This design was run with modified .lib files in place of the original ASAP7 PDK's. Gate delays, capacitances and power were changed (see the excerpt below), so these are not the results of the original ASAP7. The PDK's .lef, .gds and wire RC files are unchanged.

File: config.mk
export PLATFORM = asap7
export DESIGN_NAME = output_event_streamer_flat
export DESIGN_NICKNAME = d
export VERILOG_FILES = /design/src/rtl/output_event_streamer_if.sv /design/src/rtl/output_event_streamer.sv /design/src/flat_wrapper.sv
export SDC_FILE = /design/constraint.sdc
export NUM_CORES = 1
export LEC_CHECK = 0
export BC_NLDM_LIB_FILES = /design/modified/asap7sc7p5t_AO_RVT_FF_nldm_211120.lib /design/modified/asap7sc7p5t_INVBUF_RVT_FF_nldm_220122.lib /design/modified/asap7sc7p5t_OA_RVT_FF_nldm_211120.lib /design/modified/asap7sc7p5t_SIMPLE_RVT_FF_nldm_211120.lib /design/modified/asap7sc7p5t_SEQ_RVT_FF_nldm_220123.lib
export BUFFER_PORTS_ARGS = -buffer_cell BUFx2_ASAP7_75t_R
export CORE_ASPECT_RATIO = 0.75
export CORE_MARGIN = 1.2
export CORE_UTILIZATION = 30
export CORNER = BC
export DETAILED_ROUTE_END_ITERATION = 8
export SYNTH_ARGS = -nofsm -noshare
export SYNTH_HDL_FRONTEND = slang
export SYNTH_SLANG_ARGS = --single-unit
File: constraint.sdc
# times in ps, capacitances in fF
create_clock -name clk -period 850 [get_ports clk]
set_input_delay 170 -clock clk [delete_from_list [all_inputs] [get_ports clk]]
set_output_delay 170 -clock clk [all_outputs]
set_load 5 [all_outputs]
File: src/rtl/output_event_streamer_if.sv
// Event stream interface: valid/ready handshake carrying index, value and timestamp.
interface output_event_streamer_if #(
    parameter int unsigned IDX_W = 5,
    parameter int unsigned TS_W  = 16
);
    logic             ev_valid;
    logic             ev_ready;
    logic [IDX_W-1:0] ev_index;
    logic             ev_value;
    logic [TS_W-1:0]  ev_time;

    modport master (output ev_valid, ev_index, ev_value, ev_time, input ev_ready);
    modport slave  (input ev_valid, ev_index, ev_value, ev_time, output ev_ready);
endinterface

File: src/rtl/output_event_streamer.sv
// Per-bit change detector on out_buf feeding a show-ahead event FIFO.
// Optional timestamping is enabled by defining OUTPUT_EVENT_TS_EN.
module output_event_streamer #(
    parameter int unsigned WIDTH      = 32,
    parameter int unsigned IDX_W      = 5,
    parameter int unsigned FIFO_DEPTH = 8,
    parameter int unsigned TS_W       = 16
) (
    input  logic                        clk,
    input  logic                        reset,
    input  logic [WIDTH-1:0]            out_buf,
    input  logic                        snap_req,
    output_event_streamer_if.master     ev,
    output logic [$clog2(FIFO_DEPTH):0] fifo_level,
    output logic                        coalesced,
    input  logic                        clr_flags
);
    localparam int unsigned PTR_W = $clog2(FIFO_DEPTH);
    localparam int unsigned LVL_W = PTR_W + 1;

    logic [WIDTH-1:0] prev_buf;
    logic [WIDTH-1:0] pending;
    logic [WIDTH-1:0] diff;
    logic [WIDTH-1:0] grant_mask;
    logic [IDX_W-1:0] grant_idx;
    logic             grant;
    logic             pop;
    logic             full;
    logic [PTR_W-1:0] wr_ptr;
    logic [PTR_W-1:0] rd_ptr;

    logic [IDX_W-1:0] idx_mem [FIFO_DEPTH];
    logic             val_mem [FIFO_DEPTH];

    // Lowest set pending bit wins the single grant slot.
    always_comb begin
        grant_idx = '0;
        for (int i = int'(WIDTH) - 1; i >= 0; i--) begin
            if (pending[i]) grant_idx = IDX_W'(i);
        end
    end

    assign diff       = out_buf ^ prev_buf;
    assign full       = (fifo_level == LVL_W'(FIFO_DEPTH));
    assign pop        = ev.ev_valid & ev.ev_ready;
    assign grant      = (|pending) & (~full | pop);
    assign grant_mask = grant ? (WIDTH'(1) << grant_idx) : '0;

    assign ev.ev_valid = (fifo_level != '0);
    assign ev.ev_index = ev.ev_valid ? idx_mem[rd_ptr] : '0;
    assign ev.ev_value = ev.ev_valid ? val_mem[rd_ptr] : 1'b0;

    always_ff @(posedge clk or negedge reset) begin
        if (!reset) begin
            prev_buf   <= '0;
            pending    <= '0;
            coalesced  <= 1'b0;
            wr_ptr     <= '0;
            rd_ptr     <= '0;
            fifo_level <= '0;
        end else begin
            prev_buf <= out_buf;
            pending  <= (pending & ~grant_mask) | diff | {WIDTH{snap_req}};
            // A re-change on a still-pending bit folds into the queued request.
            if (|(pending & ~grant_mask & diff)) coalesced <= 1'b1;
            else if (clr_flags)                  coalesced <= 1'b0;
            if (grant) wr_ptr <= wr_ptr + PTR_W'(1);
            if (pop)   rd_ptr <= rd_ptr + PTR_W'(1);
            case ({grant, pop})
                2'b10:   fifo_level <= fifo_level + LVL_W'(1);
                2'b01:   fifo_level <= fifo_level - LVL_W'(1);
                default: ;
            endcase
        end
    end

    // Value is taken from the most recent sample, not from detection time.
    always_ff @(posedge clk) begin
        if (grant) begin
            idx_mem[wr_ptr] <= grant_idx;
            val_mem[wr_ptr] <= prev_buf[grant_idx];
        end
    end

`ifdef OUTPUT_EVENT_TS_EN
    logic [TS_W-1:0] ts;
    logic [TS_W-1:0] ts_mem [FIFO_DEPTH];

    always_ff @(posedge clk or negedge reset) begin
        if (!reset) ts <= '0;
        else        ts <= ts + TS_W'(1);
    end

    always_ff @(posedge clk) begin
        if (grant) ts_mem[wr_ptr] <= ts;
    end

    assign ev.ev_time = ev.ev_valid ? ts_mem[rd_ptr] : '0;
`else
    assign ev.ev_time = TS_W'(0);
`endif

endmodule

File: src/flat_wrapper.sv
// flat-port wrapper written by rule: the top's interface ports become plain ports
module output_event_streamer_flat 
#(
    parameter int unsigned WIDTH      = 32,
    parameter int unsigned IDX_W      = 5,
    parameter int unsigned FIFO_DEPTH = 8,
    parameter int unsigned TS_W       = 16
)
  (clk, reset, out_buf, snap_req, fifo_level, coalesced, clr_flags, ev_ev_valid, ev_ev_index, ev_ev_value, ev_ev_time, ev_ev_ready);
  output_event_streamer_if #(.IDX_W(IDX_W), .TS_W(TS_W)) ev_i ();
  input  logic clk;
  input  logic reset;
  input  logic [WIDTH-1:0] out_buf;
  input  logic snap_req;
  output logic [$clog2(FIFO_DEPTH):0] fifo_level;
  output logic coalesced;
  input  logic clr_flags;
  output wire logic [$bits(ev_i.ev_valid)-1:0] ev_ev_valid;
  output wire logic [$bits(ev_i.ev_index)-1:0] ev_ev_index;
  output wire logic [$bits(ev_i.ev_value)-1:0] ev_ev_value;
  output wire logic [$bits(ev_i.ev_time)-1:0] ev_ev_time;
  input wire logic [$bits(ev_i.ev_ready)-1:0] ev_ev_ready;
  assign ev_ev_valid = ev_i.ev_valid;
  assign ev_ev_index = ev_i.ev_index;
  assign ev_ev_value = ev_i.ev_value;
  assign ev_ev_time = ev_i.ev_time;
  assign ev_i.ev_ready = ev_ev_ready;
  output_event_streamer #(.WIDTH(WIDTH), .IDX_W(IDX_W), .FIFO_DEPTH(FIFO_DEPTH), .TS_W(TS_W)) u_core (.clk(clk), .reset(reset), .out_buf(out_buf), .snap_req(snap_req), .ev(ev_i), .fifo_level(fifo_level), .coalesced(coalesced), .clr_flags(clr_flags));
endmodule
File: asap7_excerpts/config.mk
# Some lines of asap7/config.mk
# The design's config.mk overrides what is set with ?=.
export DONT_USE_CELLS          = *x1p*_ASAP7* *xp*_ASAP7*
export DONT_USE_CELLS          += SDF* ICG*
export PLACE_DENSITY ?= 0.60
export MIN_ROUTING_LAYER       ?= M2
export MIN_CLK_ROUTING_LAYER   ?= M4
export MAX_ROUTING_LAYER       ?= M7
File: asap7_excerpts/tech.lef
# Some lines of asap7/lef/asap7_tech_1x_201209.lef
LAYER M2
  TYPE ROUTING ;
  DIRECTION HORIZONTAL ;
  WIDTH 0.018 ;
  PITCH 0.045 0.036 ;
END M2
LAYER M3
  TYPE ROUTING ;
  DIRECTION VERTICAL ;
  PITCH 0.036 ;
  WIDTH 0.018 ;
END M3
LAYER M4
  TYPE ROUTING ;
  DIRECTION HORIZONTAL ;
  PITCH 0.048 ;
  WIDTH 0.024 ;
END M4
LAYER M5
  TYPE ROUTING ;
  DIRECTION VERTICAL ;
  PITCH 0.048 ;
  WIDTH 0.024 ;
END M5
LAYER M6
  TYPE ROUTING ;
  DIRECTION HORIZONTAL ;
  PITCH 0.064 ;
  WIDTH 0.032 ;
END M6
LAYER M7
  TYPE ROUTING ;
  DIRECTION VERTICAL ;
  PITCH 0.064 ;
  WIDTH 0.032 ;
  TYPE ROUTING ;
  DIRECTION VERTICAL ;
END M7
# Some lines of asap7/lef/asap7sc7p5t_28_R_1x_220121a.lef
SITE asap7sc7p5t
  CLASS CORE ;
  SIZE 0.054 BY 0.270 ;
END asap7sc7p5t
File: asap7_excerpts/setRC.tcl
# Some lines of asap7/setRC.tcl
# Resistance in kohm and capacitance in fF, per um of wire. Final timing uses extracted values instead.
set_layer_rc -layer M2 -resistance 4.62311E-02 -capacitance 1.84542E-01
set_layer_rc -layer M3 -resistance 3.63251E-02 -capacitance 1.53955E-01
set_layer_rc -layer M4 -resistance 2.03083E-02 -capacitance 1.89434E-01
set_layer_rc -layer M5 -resistance 1.93005E-02 -capacitance 1.71593E-01
set_layer_rc -layer M6 -resistance 1.18619E-02 -capacitance 1.76146E-01
set_layer_rc -layer M7 -resistance 1.25311E-02 -capacitance 1.47030E-01
set_wire_rc -signal -resistance 3.23151E-02 -capacitance 1.73323E-01
set_wire_rc -clock -resistance 5.13971E-02 -capacitance 1.44549E-01
File: asap7_excerpts/modified/cells.lib
/* modified .lib (not the original values) */
/* An excerpt, not the whole library; the values are the modified ones that the flow read. It holds,
   for a selection of cell families, the type with the most instances after synthesis. It also
   covers part of the worst setup path after layout. Delay tables are given for some arcs of that
   path, cut to the rows and columns near its slews and loads. Where several tables fit an arc's
   edges, the slowest sets its delay; tables that set no delay on this path are left out. The other
   tables are samples, cut to their first index points. All files have the units and conditions of
   the first. Everything else is left out. */
/* /design/modified/asap7sc7p5t_AO_RVT_FF_nldm_211120.lib (modified) */
library (asap7sc7p5t_AO_RVT_FF_nldm_211120) {
  delay_model : table_lookup;
  capacitive_load_unit (1,ff);
  leakage_power_unit : "1pW";
  time_unit : "1ps";
  voltage_unit : "1V";
  input_threshold_pct_fall : 50;
  input_threshold_pct_rise : 50;
  nom_voltage : 0.77;
  output_threshold_pct_fall : 50;
  output_threshold_pct_rise : 50;
  slew_lower_threshold_pct_fall : 10;
  slew_lower_threshold_pct_rise : 10;
  slew_upper_threshold_pct_fall : 90;
  slew_upper_threshold_pct_rise : 90;
  lu_table_template (delay_template_7x7_x1) {
    variable_1 : input_net_transition;
    variable_2 : total_output_net_capacitance;
  }
  cell (AO21x1_ASAP7_75t_R) {
    area : 0.08748;
    leakage_power () {
      value : 74.6337;
    }
    pin (Y) {
      direction : output;
      function : "(A1 * A2) + (B)";
      max_capacitance : 46.08;
      timing () {
        related_pin : "A1";
        timing_sense : positive_unate;
        timing_type : combinational;
        cell_rise (delay_template_7x7_x1) {
          index_1 ("5, 10");
          index_2 ("0.72, 1.44, 2.88");
          values ( \
            "17.7199, 20.9889, 26.844", \
            "18.9816, 22.2559, 28.1033" \
          );
        }
      }
    }
    pin (A1) {
      direction : input;
      capacitance : 0.496006;
    }
    pin (A2) {
      direction : input;
      capacitance : 0.507338;
    }
    pin (B) {
      direction : input;
      capacitance : 0.50757;
    }
  }
}
/* /design/modified/asap7sc7p5t_INVBUF_RVT_FF_nldm_220122.lib (modified) */
library (asap7sc7p5t_INVBUF_RVT_FF_nldm_211120) {
  lu_table_template (delay_template_7x7_x1) {
    variable_1 : input_net_transition;
    variable_2 : total_output_net_capacitance;
  }
  cell (BUFx2_ASAP7_75t_R) {
    area : 0.0729;
    leakage_power () {
      value : 50.4476;
    }
    pin (Y) {
      direction : output;
      function : "A";
      max_capacitance : 92.16;
      timing () {
        related_pin : "A";
        timing_sense : positive_unate;
        timing_type : combinational;
        cell_fall (delay_template_7x7_x1) {
          index_1 ("10, 20");
          index_2 ("1.44, 2.88, 5.76");
          values ( \
            "13.8304, 15.8655, 19.3488", \
            "16.7059, 18.749, 22.2348" \
          );
        }
      }
    }
    pin (A) {
      direction : input;
      capacitance : 0.513567;
    }
  }
  cell (INVx1_ASAP7_75t_R) {
    area : 0.04374;
    leakage_power () {
      value : 22.5052;
    }
    pin (Y) {
      direction : output;
      function : "!A";
      max_capacitance : 46.08;
      timing () {
        related_pin : "A";
        timing_sense : negative_unate;
        timing_type : combinational;
        cell_fall (delay_template_7x7_x1) {
          index_1 ("40, 80, 160");
          index_2 ("5.76, 11.52, 23.04");
          values ( \
            "31.0649, 46.6339, 76.9179", \
            "40.6147, 60.4599, 91.333", \
            "52.2618, 79.1598, 119.302" \
          );
        }
      }
    }
    pin (A) {
      direction : input;
      capacitance : 0.615344;
    }
  }
}
/* /design/modified/asap7sc7p5t_OA_RVT_FF_nldm_211120.lib (modified) */
library (asap7sc7p5t_OA_RVT_FF_nldm_211120) {
  lu_table_template (delay_template_7x7_x1) {
    variable_1 : input_net_transition;
    variable_2 : total_output_net_capacitance;
  }
  power_lut_template (power_template_7x7_x1) {
    variable_1 : input_transition_time;
    variable_2 : total_output_net_capacitance;
  }
  cell (OA211x2_ASAP7_75t_R) {
    area : 0.11664;
    leakage_power () {
      value : 68.1194;
    }
    pin (Y) {
      direction : output;
      function : "(A1 * B * C) + (A2 * B * C)";
      max_capacitance : 92.16;
      timing () {
        related_pin : "B";
        timing_sense : positive_unate;
        timing_type : combinational;
        when : "(A1 * A2 * C)";
        cell_fall (delay_template_7x7_x1) {
          index_1 ("5, 10, 20");
          index_2 ("1.44, 2.88, 5.76");
          values ( \
            "37.0778, 41.2522, 47.8832", \
            "39.374, 43.5436, 50.1899", \
            "43.9092, 48.0848, 54.7336" \
          );
        }
      }
      internal_power () {
        related_pin : "C";
        when : "(!A1 * A2 * B)";
        rise_power (power_template_7x7_x1) {
          index_1 ("5, 10, 20");
          index_2 ("1.44, 2.88, 5.76");
          values ( \
            "0.326526, 0.335062, 0.3482", \
            "0.323498, 0.331745, 0.344997", \
            "0.319739, 0.326707, 0.33077" \
          );
        }
      }
    }
    pin (A1) {
      direction : input;
      capacitance : 0.535754;
    }
    pin (A2) {
      direction : input;
      capacitance : 0.564715;
    }
    pin (B) {
      direction : input;
      capacitance : 0.432647;
    }
    pin (C) {
      direction : input;
      capacitance : 0.442788;
    }
  }
}
/* /design/modified/asap7sc7p5t_SIMPLE_RVT_FF_nldm_211120.lib (modified) */
library (asap7sc7p5t_SIMPLE_RVT_FF_nldm_250407) {
  lu_table_template (delay_template_7x7) {
    variable_1 : input_net_transition;
    variable_2 : total_output_net_capacitance;
  }
  power_lut_template (power_template_7x7) {
    variable_1 : input_transition_time;
    variable_2 : total_output_net_capacitance;
  }
  cell (AND2x2_ASAP7_75t_R) {
    area : 0.08748;
    cell_leakage_power : 45.6947;
    leakage_power () {
      value : 45.6947;
    }
    pin (Y) {
      direction : output;
      function : "(A * B)";
      max_capacitance : 92.16;
      timing () {
        related_pin : "A";
        timing_sense : positive_unate;
        timing_type : combinational;
        cell_rise (delay_template_7x7) {
          index_1 ("5, 10, 20");
          index_2 ("1.44, 2.88, 5.76");
          values ( \
            "17.4452, 20.4323, 25.5851", \
            "18.6096, 21.5939, 26.7399", \
            "20.6877, 23.6878, 28.8491" \
          );
        }
      }
    }
    pin (A) {
      direction : input;
      capacitance : 0.650356;
    }
    pin (B) {
      direction : input;
      capacitance : 0.663563;
    }
  }
  cell (FAx1_ASAP7_75t_R) {
    area : 0.20412;
    cell_leakage_power : 148.339;
    leakage_power () {
      value : 148.339;
    }
    pin (CON) {
      direction : output;
      function : "(!A * !B) + (!A * !CI) + (!B * !CI)";
      max_capacitance : 46.08;
      timing () {
        related_pin : "A";
        timing_sense : negative_unate;
        timing_type : combinational;
        cell_rise (delay_template_7x7) {
          index_1 ("5, 10, 20");
          index_2 ("0.72, 1.44, 2.88");
          values ( \
            "13.7652, 17.4695, 24.7966", \
            "15.0924, 18.8091, 26.1581", \
            "17.5202, 21.2368, 28.6042" \
          );
        }
      }
    }
    pin (SN) {
      direction : output;
      function : "(A * B * !CI) + (A * !B * CI) + (!A * B * CI) + (!A * !B * !CI)";
      max_capacitance : 46.08;
    }
    pin (A) {
      direction : input;
      capacitance : 2.14544;
    }
    pin (B) {
      direction : input;
      capacitance : 2.35408;
    }
    pin (CI) {
      direction : input;
      capacitance : 1.73385;
    }
  }
  cell (NAND2x1_ASAP7_75t_R) {
    area : 0.08748;
    cell_leakage_power : 56.9578;
    leakage_power () {
      value : 56.9578;
    }
    pin (Y) {
      direction : output;
      function : "(!A) + (!B)";
      max_capacitance : 46.08;
      timing () {
        related_pin : "A";
        timing_sense : negative_unate;
        timing_type : combinational;
        cell_rise (delay_template_7x7) {
          index_1 ("5, 10, 20");
          index_2 ("0.72, 1.44, 2.88");
          values ( \
            "9.92632, 12.4892, 17.4711", \
            "12.0243, 14.6025, 19.6183", \
            "15.7367, 18.8044, 24.0179" \
          );
        }
      }
    }
    pin (A) {
      direction : input;
      capacitance : 0.863184;
    }
    pin (B) {
      direction : input;
      capacitance : 0.86444;
    }
  }
  cell (NOR2x1_ASAP7_75t_R) {
    area : 0.08748;
    cell_leakage_power : 40.3682;
    leakage_power () {
      value : 40.3682;
    }
    pin (Y) {
      direction : output;
      function : "(!A * !B)";
      max_capacitance : 46.08;
      timing () {
        related_pin : "A";
        timing_sense : negative_unate;
        timing_type : combinational;
        cell_rise (delay_template_7x7) {
          index_1 ("5, 10, 20");
          index_2 ("0.72, 1.44, 2.88");
          values ( \
            "7.07036, 9.03887, 12.889", \
            "8.34035, 10.3717, 14.2411", \
            "9.97651, 12.3984, 16.6979" \
          );
        }
      }
    }
    pin (A) {
      direction : input;
      capacitance : 0.947813;
    }
    pin (B) {
      direction : input;
      capacitance : 0.960645;
    }
  }
  cell (OR3x1_ASAP7_75t_R) {
    area : 0.08748;
    cell_leakage_power : 79.3593;
    leakage_power () {
      value : 79.3593;
    }
    pin (Y) {
      direction : output;
      function : "(A) + (B) + (C)";
      max_capacitance : 46.08;
      timing () {
        related_pin : "B";
        timing_sense : positive_unate;
        timing_type : combinational;
        cell_fall (delay_template_7x7) {
          index_1 ("10, 20, 40");
          index_2 ("0.72, 1.44");
          values ( \
            "22.9105, 25.8008", \
            "25.3965, 28.2845", \
            "29.3659, 32.3488" \
          );
        }
      }
    }
    pin (A) {
      direction : input;
      capacitance : 0.679843;
    }
    pin (B) {
      direction : input;
      capacitance : 0.637714;
    }
    pin (C) {
      direction : input;
      capacitance : 0.672119;
    }
  }
  cell (TIEHIx1_ASAP7_75t_R) {
    area : 0.04374;
    cell_leakage_power : 0.830252;
    leakage_power () {
      value : 0.830252;
    }
    pin (H) {
      direction : output;
      function : "1";
    }
  }
  cell (XNOR2x2_ASAP7_75t_R) {
    area : 0.16038;
    cell_leakage_power : 106.512;
    leakage_power () {
      value : 106.512;
    }
    pin (Y) {
      direction : output;
      function : "(A * B) + (!A * !B)";
      max_capacitance : 92.16;
      timing () {
        related_pin : "A";
        timing_sense : non_unate;
        timing_type : combinational;
        cell_rise (delay_template_7x7) {
          index_1 ("5, 10, 20");
          index_2 ("1.44, 2.88");
          values ( \
            "20.1132, 22.3126", \
            "21.234, 23.4386", \
            "23.1955, 25.3973" \
          );
        }
      }
      internal_power () {
        related_pin : "B";
        rise_power (power_template_7x7) {
          index_1 ("5, 10, 20");
          index_2 ("1.44, 2.88, 5.76");
          values ( \
            "1.49907, 1.52273, 1.54281", \
            "1.48475, 1.507, 1.5283", \
            "1.47607, 1.49876, 1.52026" \
          );
        }
      }
    }
    pin (A) {
      direction : input;
      capacitance : 0.887437;
    }
    pin (B) {
      direction : input;
      capacitance : 0.831759;
    }
  }
}
/* /design/modified/asap7sc7p5t_SEQ_RVT_FF_nldm_220123.lib (modified) */
library (asap7sc7p5t_SEQ_RVT_FF_nldm_220123) {
  lu_table_template (delay_template_7x7) {
    variable_1 : input_net_transition;
    variable_2 : total_output_net_capacitance;
  }
  power_lut_template (passive_power_template_7x1) {
    variable_1 : input_transition_time;
  }
  cell (DFFASRHQNx1_ASAP7_75t_R) {
    area : 0.37908;
    leakage_power () {
      value : 123.936;
    }
    pin (QN) {
      direction : output;
      function : "IQN";
      max_capacitance : 46.08;
      timing () {
        related_pin : "CLK";
        timing_sense : non_unate;
        timing_type : rising_edge;
        cell_rise (delay_template_7x7) {
          index_1 ("5, 10, 20");
          index_2 ("11.52, 23.04");
          values ( \
            "78.2421, 111.488", \
            "79.9302, 113.105", \
            "82.851, 116.027" \
          );
        }
      }
    }
    pin (CLK) {
      direction : input;
      capacitance : 0.488057;
      internal_power () {
        when : "(!D * !RESETN * !SETN * !QN)";
        rise_power (passive_power_template_7x1) {
          index_1 ("5, 10, 20");
          values ( \
            "0.39471, 0.388999, 0.383467" \
          );
        }
      }
    }
    pin (D) {
      direction : input;
      capacitance : 0.604726;
    }
    pin (RESETN) {
      direction : input;
      capacitance : 0.778822;
    }
    pin (SETN) {
      direction : input;
      capacitance : 1.12953;
    }
    ff (IQN,IQNN) {
      clear : "!SETN";
      clocked_on : "CLK";
      next_state : "!D";
      preset : "!RESETN";
    }
  }
}
The following results are with the modified .lib, not the original.
; ---- Use of the excerpt's cells after synthesis
[synth_cells_by_type]
columns = cell_type, count, area_um2
row1 = INVx1, 80, 3.499
row2 = DFFASRHQNx1, 75, 28.431
row3 = OA211x2, 57, 6.648
row4 = NAND2x1, 54, 4.724
row5 = OR3x1, 53, 4.636
row6 = BUFx2, 50, 3.645
row7 = AO21x1, 49, 4.287
row8 = XNOR2x2, 39, 6.255
row9 = NOR2x1, 31, 2.712
row10 = AND2x2, 24, 2.100
row11 = FAx1, 1, 0.204
row12 = TIEHIx1, 1, 0.044
row13 = types not in the excerpt (22), 224, 34.205
row14 = all cells, 738, 101.389

; ---- Slew, load and delay along the final worst setup path
; With extracted wires. A load is pins plus wire; the timer also models wire resistance, so a delay can differ from the table's value at that load.
[layout_path_start]
path_kind = reg2out
launch_clk_at_ps = 53.4
[layout_path_arcs]
columns = cell_type, pins, edges, wire_delay_in_ps, input_transition_ps, fanout, load_fF, arc_delay_ps
row1 = DFFASRHQNx1, CLK to QN, rise to rise, 0.0, 10.2, 18, 14.62, 86.8
row2 = INVx1, A to Y, rise to fall, 5.6, 108.5, 11, 7.55, 50.9
row3 = OA211x2, C to Y, fall to fall, 1.6, 71.8, 1, 0.69, 68.2
row4 = OR3x1, B to Y, fall to fall, 0.1, 15.6, 1, 0.73, 24.3
row5 = OA211x2, B to Y, fall to fall, 0.1, 10.8, 1, 1.04, 38.6
row6 = BUFx2, A to Y, fall to fall, 0.2, 16.0, 1, 5.19, 20.0
[layout_capture]
arrival_time_ps = 350.3
t_required_ps = 680.0
path_slack_ps = 329.7

The following results are with the modified .lib, not the original.
==> run_results.csv <==
group,metric,value,unit
run,cap_violations,0,
pwr,p_leak,0.0479,µW
sta,drv_slew,0,
final_layout,area_growth,13.2,%
final_layout,multiInputGateArea,51.6,µm²
sta,rsz0062_at_grt,"false",
min_path,hp-class,"flip-flop to flip-flop",
pwr,ir_drop,2.72,mV
setup_path,cpLargestDelayFamily,"compound AO/OA/AOI/OAI gates",
setup_path,critical-path-max-stage-delay,87,ps
floorplanning,die_h,18.3,µm
sta,period_minus_slack,520,ps
floorplanning,dieArea,433,µm²
detailed_routing,dr.pass1.iters,4,
setup_path,critPathArrivalTime,350,ps
final_layout,seq_area,42.4,µm²
synthesis,synth_comb_area_leader,"compound AO/OA/AOI/OAI gates",
placement,globalplace.congestion,0.579,
synthesis,yosysWarnings,1,
global_routing,grt_pass1_wl,3620,µm
setup_path,worstPathMaxFanout,18,
cts,cts_setup_buffers,0,
cts,clock_latency,56,ps
sta,hold_viol_final,0,
synthesis,synthAdderAreaFrac,0.00201,
status,status,"finished clean",
placement,portBuffers,48,
pwr,power_frac_clock,0.272,
sta,period_share,0.612,
cts,clk_pin_slew,11,ps
floorplanning,io_pins,65,
detailed_routing,vias_per_cell,7.69,
synthesis,synthSimpleGateAreaFrac,0.219,
floorplanning,rows,58,
synthesis,syn-mean-instance-area,0.137,µm²
floorplanning,initial_utilization,0.306,
pwr,powerDensity,7490,mW/mm²
cts,clockBufferDepth,2,
synthesis,syn_inst,738,
sta,setup_tns,0,ps
placement,place_inst,941,
global_routing,grt_pass1_vias,6296,
pwr,p_sw,285,µW
final_layout,fillCellCount,1522,
final_layout,nNetsFinal,882,
final_layout,final_cell_mix,"INVx1 (80), DFFASRHQNx1 (75), TIEHIx1 (75)",
setup_path,worst_setup_path_end_kind,"output port",
cts,numClockSinks,123,
setup_path,cp-start-kind,"flip-flop",
setup_path,path_class,"flip-flop to output port",
setup_path,cp_slowest_cell,"DFFASRHQNx1",
cts,ctsResizeCount,0,
global_routing,grt_overflow_total,0,
detailed_routing,dr.first_iter.drc_count,239,
detailed_routing,wl,2450,µm
floorplanning,die_w,23.6,µm
sta,clock-skew-final,4.35,ps
synthesis,seq_area_frac_synth,0.418,
cts,cts_buffers,17,
pwr,p_int,574,µW
pwr,sequentialPowerShare,0.370,
pwr,combPwrFrac,0.359,
sta,setup_viol_count_final,0,
floorplanning,coreArea,331,µm²
final_layout,final_cells,972,
setup_path,cp_cell_sequence,"INVx1, OA211x2, OR3x1, OA211x2, BUFx2",
cts,cts_root_buffer,"BUFx4",
synthesis,synth-xor-area-share,0.0649,
synthesis,ys.flop_type,"DFFASRHQNx1",
cts,ctsHoldBuffers,0,
detailed_routing,num_vias,7473,
final_layout,diodes,0,
synthesis,synth_compound_area_frac,0.223,
global_routing,grt_max_degree,76,
global_routing,grtUsageTotal,0.0679,
synthesis,netlist_area,101,µm²
synthesis,async_flop_share,0.610,
setup_path,critical_path.most_common_cell,"OA211x2",
cts,cts_tree,"done",
synthesis,synth.ff_latch_count,123,
setup_path,critPathBufInv,2,
final_layout,drive_above_1_share,0.300,
cts,htreeDepth,4,
sta,max_slew_margin,0.119,
detailed_routing,wire_per_inst,2.52,µm
sta,tightestPinTransition,282,ps
setup_path,crit_required,680,ps
placement,place_hpwl,1830,µm
sta,fmax,1920,MHz
detailed_routing,ant_nets,0,
pwr,switching_share,0.332,
detailed_routing,drc,0,
synthesis,ys_types,34,
final_layout,final_common_cell,"INVx1",
==> metal layers <==
layer	track usage	wire (µm)	vias up
M7	0	0	-
M6	0	0	0
M5	0.0192	75	0
M4	0.0186	266	84
M3	0.118	1080	554
M2	0.179	1030	4156
M1	-	-	2679
==> flip-flops by register name, summed over array words and instances (netlist names) <==
name	cells
u_core.coalesced	1
u_core.fifo_level	4
u_core.idx_mem	40
u_core.pending	32
u_core.prev_buf	32
u_core.rd_ptr	3
u_core.val_mem	8
u_core.wr_ptr	3
==> worst reg2reg max path, stage delays in order (launching register included) <==
cell         delay [ps]
DFFASRHQNx1          54
AND2x2               26
OA211x2              31
OA211x2              33
OA211x2              35
OAI21x1              20
AO21x2               48
AO211x2              60
OA211x2              38
AOI221x1             55
OR5x1                48
OA211x2              41
==> power by group through the flow <==
| stage | clock (µW) | combinational, µW | sequential [µW] |
|---|---|---|---|
| finish | 234 | 308 | 318 |
| global route | 244 | 322 | 319 |
| CTS | 236 | 308 | 317 |
| detailed placement | 0 | 307 | 323 |
| global placement | 0 | 307 | 323 |
| floorplan | 0 | 273 | 311 |
==> cells by family after synthesis <==
group,Yosys count
compound gates,196
xor+xnor,41
fa+ha+maj,1
buf+inv,131
flops,123
other cells,2
simple gates,244
==> cell type report <==
| cell class | instances | area share |
|---|---|---|
| flip-flops and latches | 123 | 0.370 |
| tie cells | 91 | 0.0347 |
| clock buffers | 21 | 0.0379 |
| well taps | 116 | 0.0295 |
| clock inverters | 10 | 0.0165 |
| inverters | 80 | 0.0305 |
| repair buffers | 49 | 0.0313 |
| multi-input cells | 482 | 0.450 |
==> cell usage after synthesis, types with 5 or more instances <==
cell type | count | share of area
OR5x1 | 5 | 0.0058
OR4x1 | 27 | 0.027
OAI21x1 | 14 | 0.016
AND2x2 | 24 | 0.021
AO22x1 | 5 | 0.0065
OA22x2 | 6 | 0.0086
OA21x2 | 29 | 0.029
BUFx2 | 50 | 0.036
AO211x2 | 7 | 0.016
NOR2x1 | 31 | 0.027
DFFASRHQNx1 | 75 | 0.28
INVx1 | 80 | 0.035
OA211x2 | 57 | 0.066
AND4x1 | 18 | 0.018
XNOR2x2 | 39 | 0.062
AO21x1 | 49 | 0.042
OR3x1 | 53 | 0.046
DFFHQNx1 | 48 | 0.14
OR2x2 | 12 | 0.010
AND3x1 | 19 | 0.016
AOI21x1 | 16 | 0.018
NAND2x1 | 54 | 0.047
==> final timing paths <==
path	cells past startpoint	endpoint	slack, ps	from
max in group asynchronous	1	u_core.prev_buf[22]$_DFF_PN0_	628	reset
hold / removal	1	u_core.idx_mem[3][4]$_DFFE_PP_	41	u_core.idx_mem[3][4]$_DFFE_PP_
setup / recovery	5	ev_ev_value	330	u_core.rd_ptr[1]$_DFFE_PN0P_
setup reg to reg	11	u_core.val_mem[7]$_DFFE_PP_	360	u_core.pending[31]$_DFF_PN0_
min in group asynchronous	1	u_core.prev_buf[2]$_DFF_PN0_	138	reset
hold reg to reg	1	u_core.idx_mem[3][4]$_DFFE_PP_	41	u_core.idx_mem[3][4]$_DFFE_PP_
==> through the flow <==
| step | util | setup WS (ps) | power (µW) | area, µm² | hold slack, ps |
|---|---|---|---|---|---|
| final | 0.346 | 330 | 859 | 115 | 40.7 |
| after global routing | 0.346 | 310 | 885 | 115 | 41.7 |
| after CTS | 0.346 | 331 | 862 | 115 | 41.0 |
| after detailed placement | 0.327 | 361 | 630 | 108 | 40.7 |
| after global placement | 0.327 | 364 | 630 | 108 | 40.4 |
| after floorplan | - | 414 | 584 | 105 | 39.4 |
No activity file was read; power rests on OpenSTA's default activity.
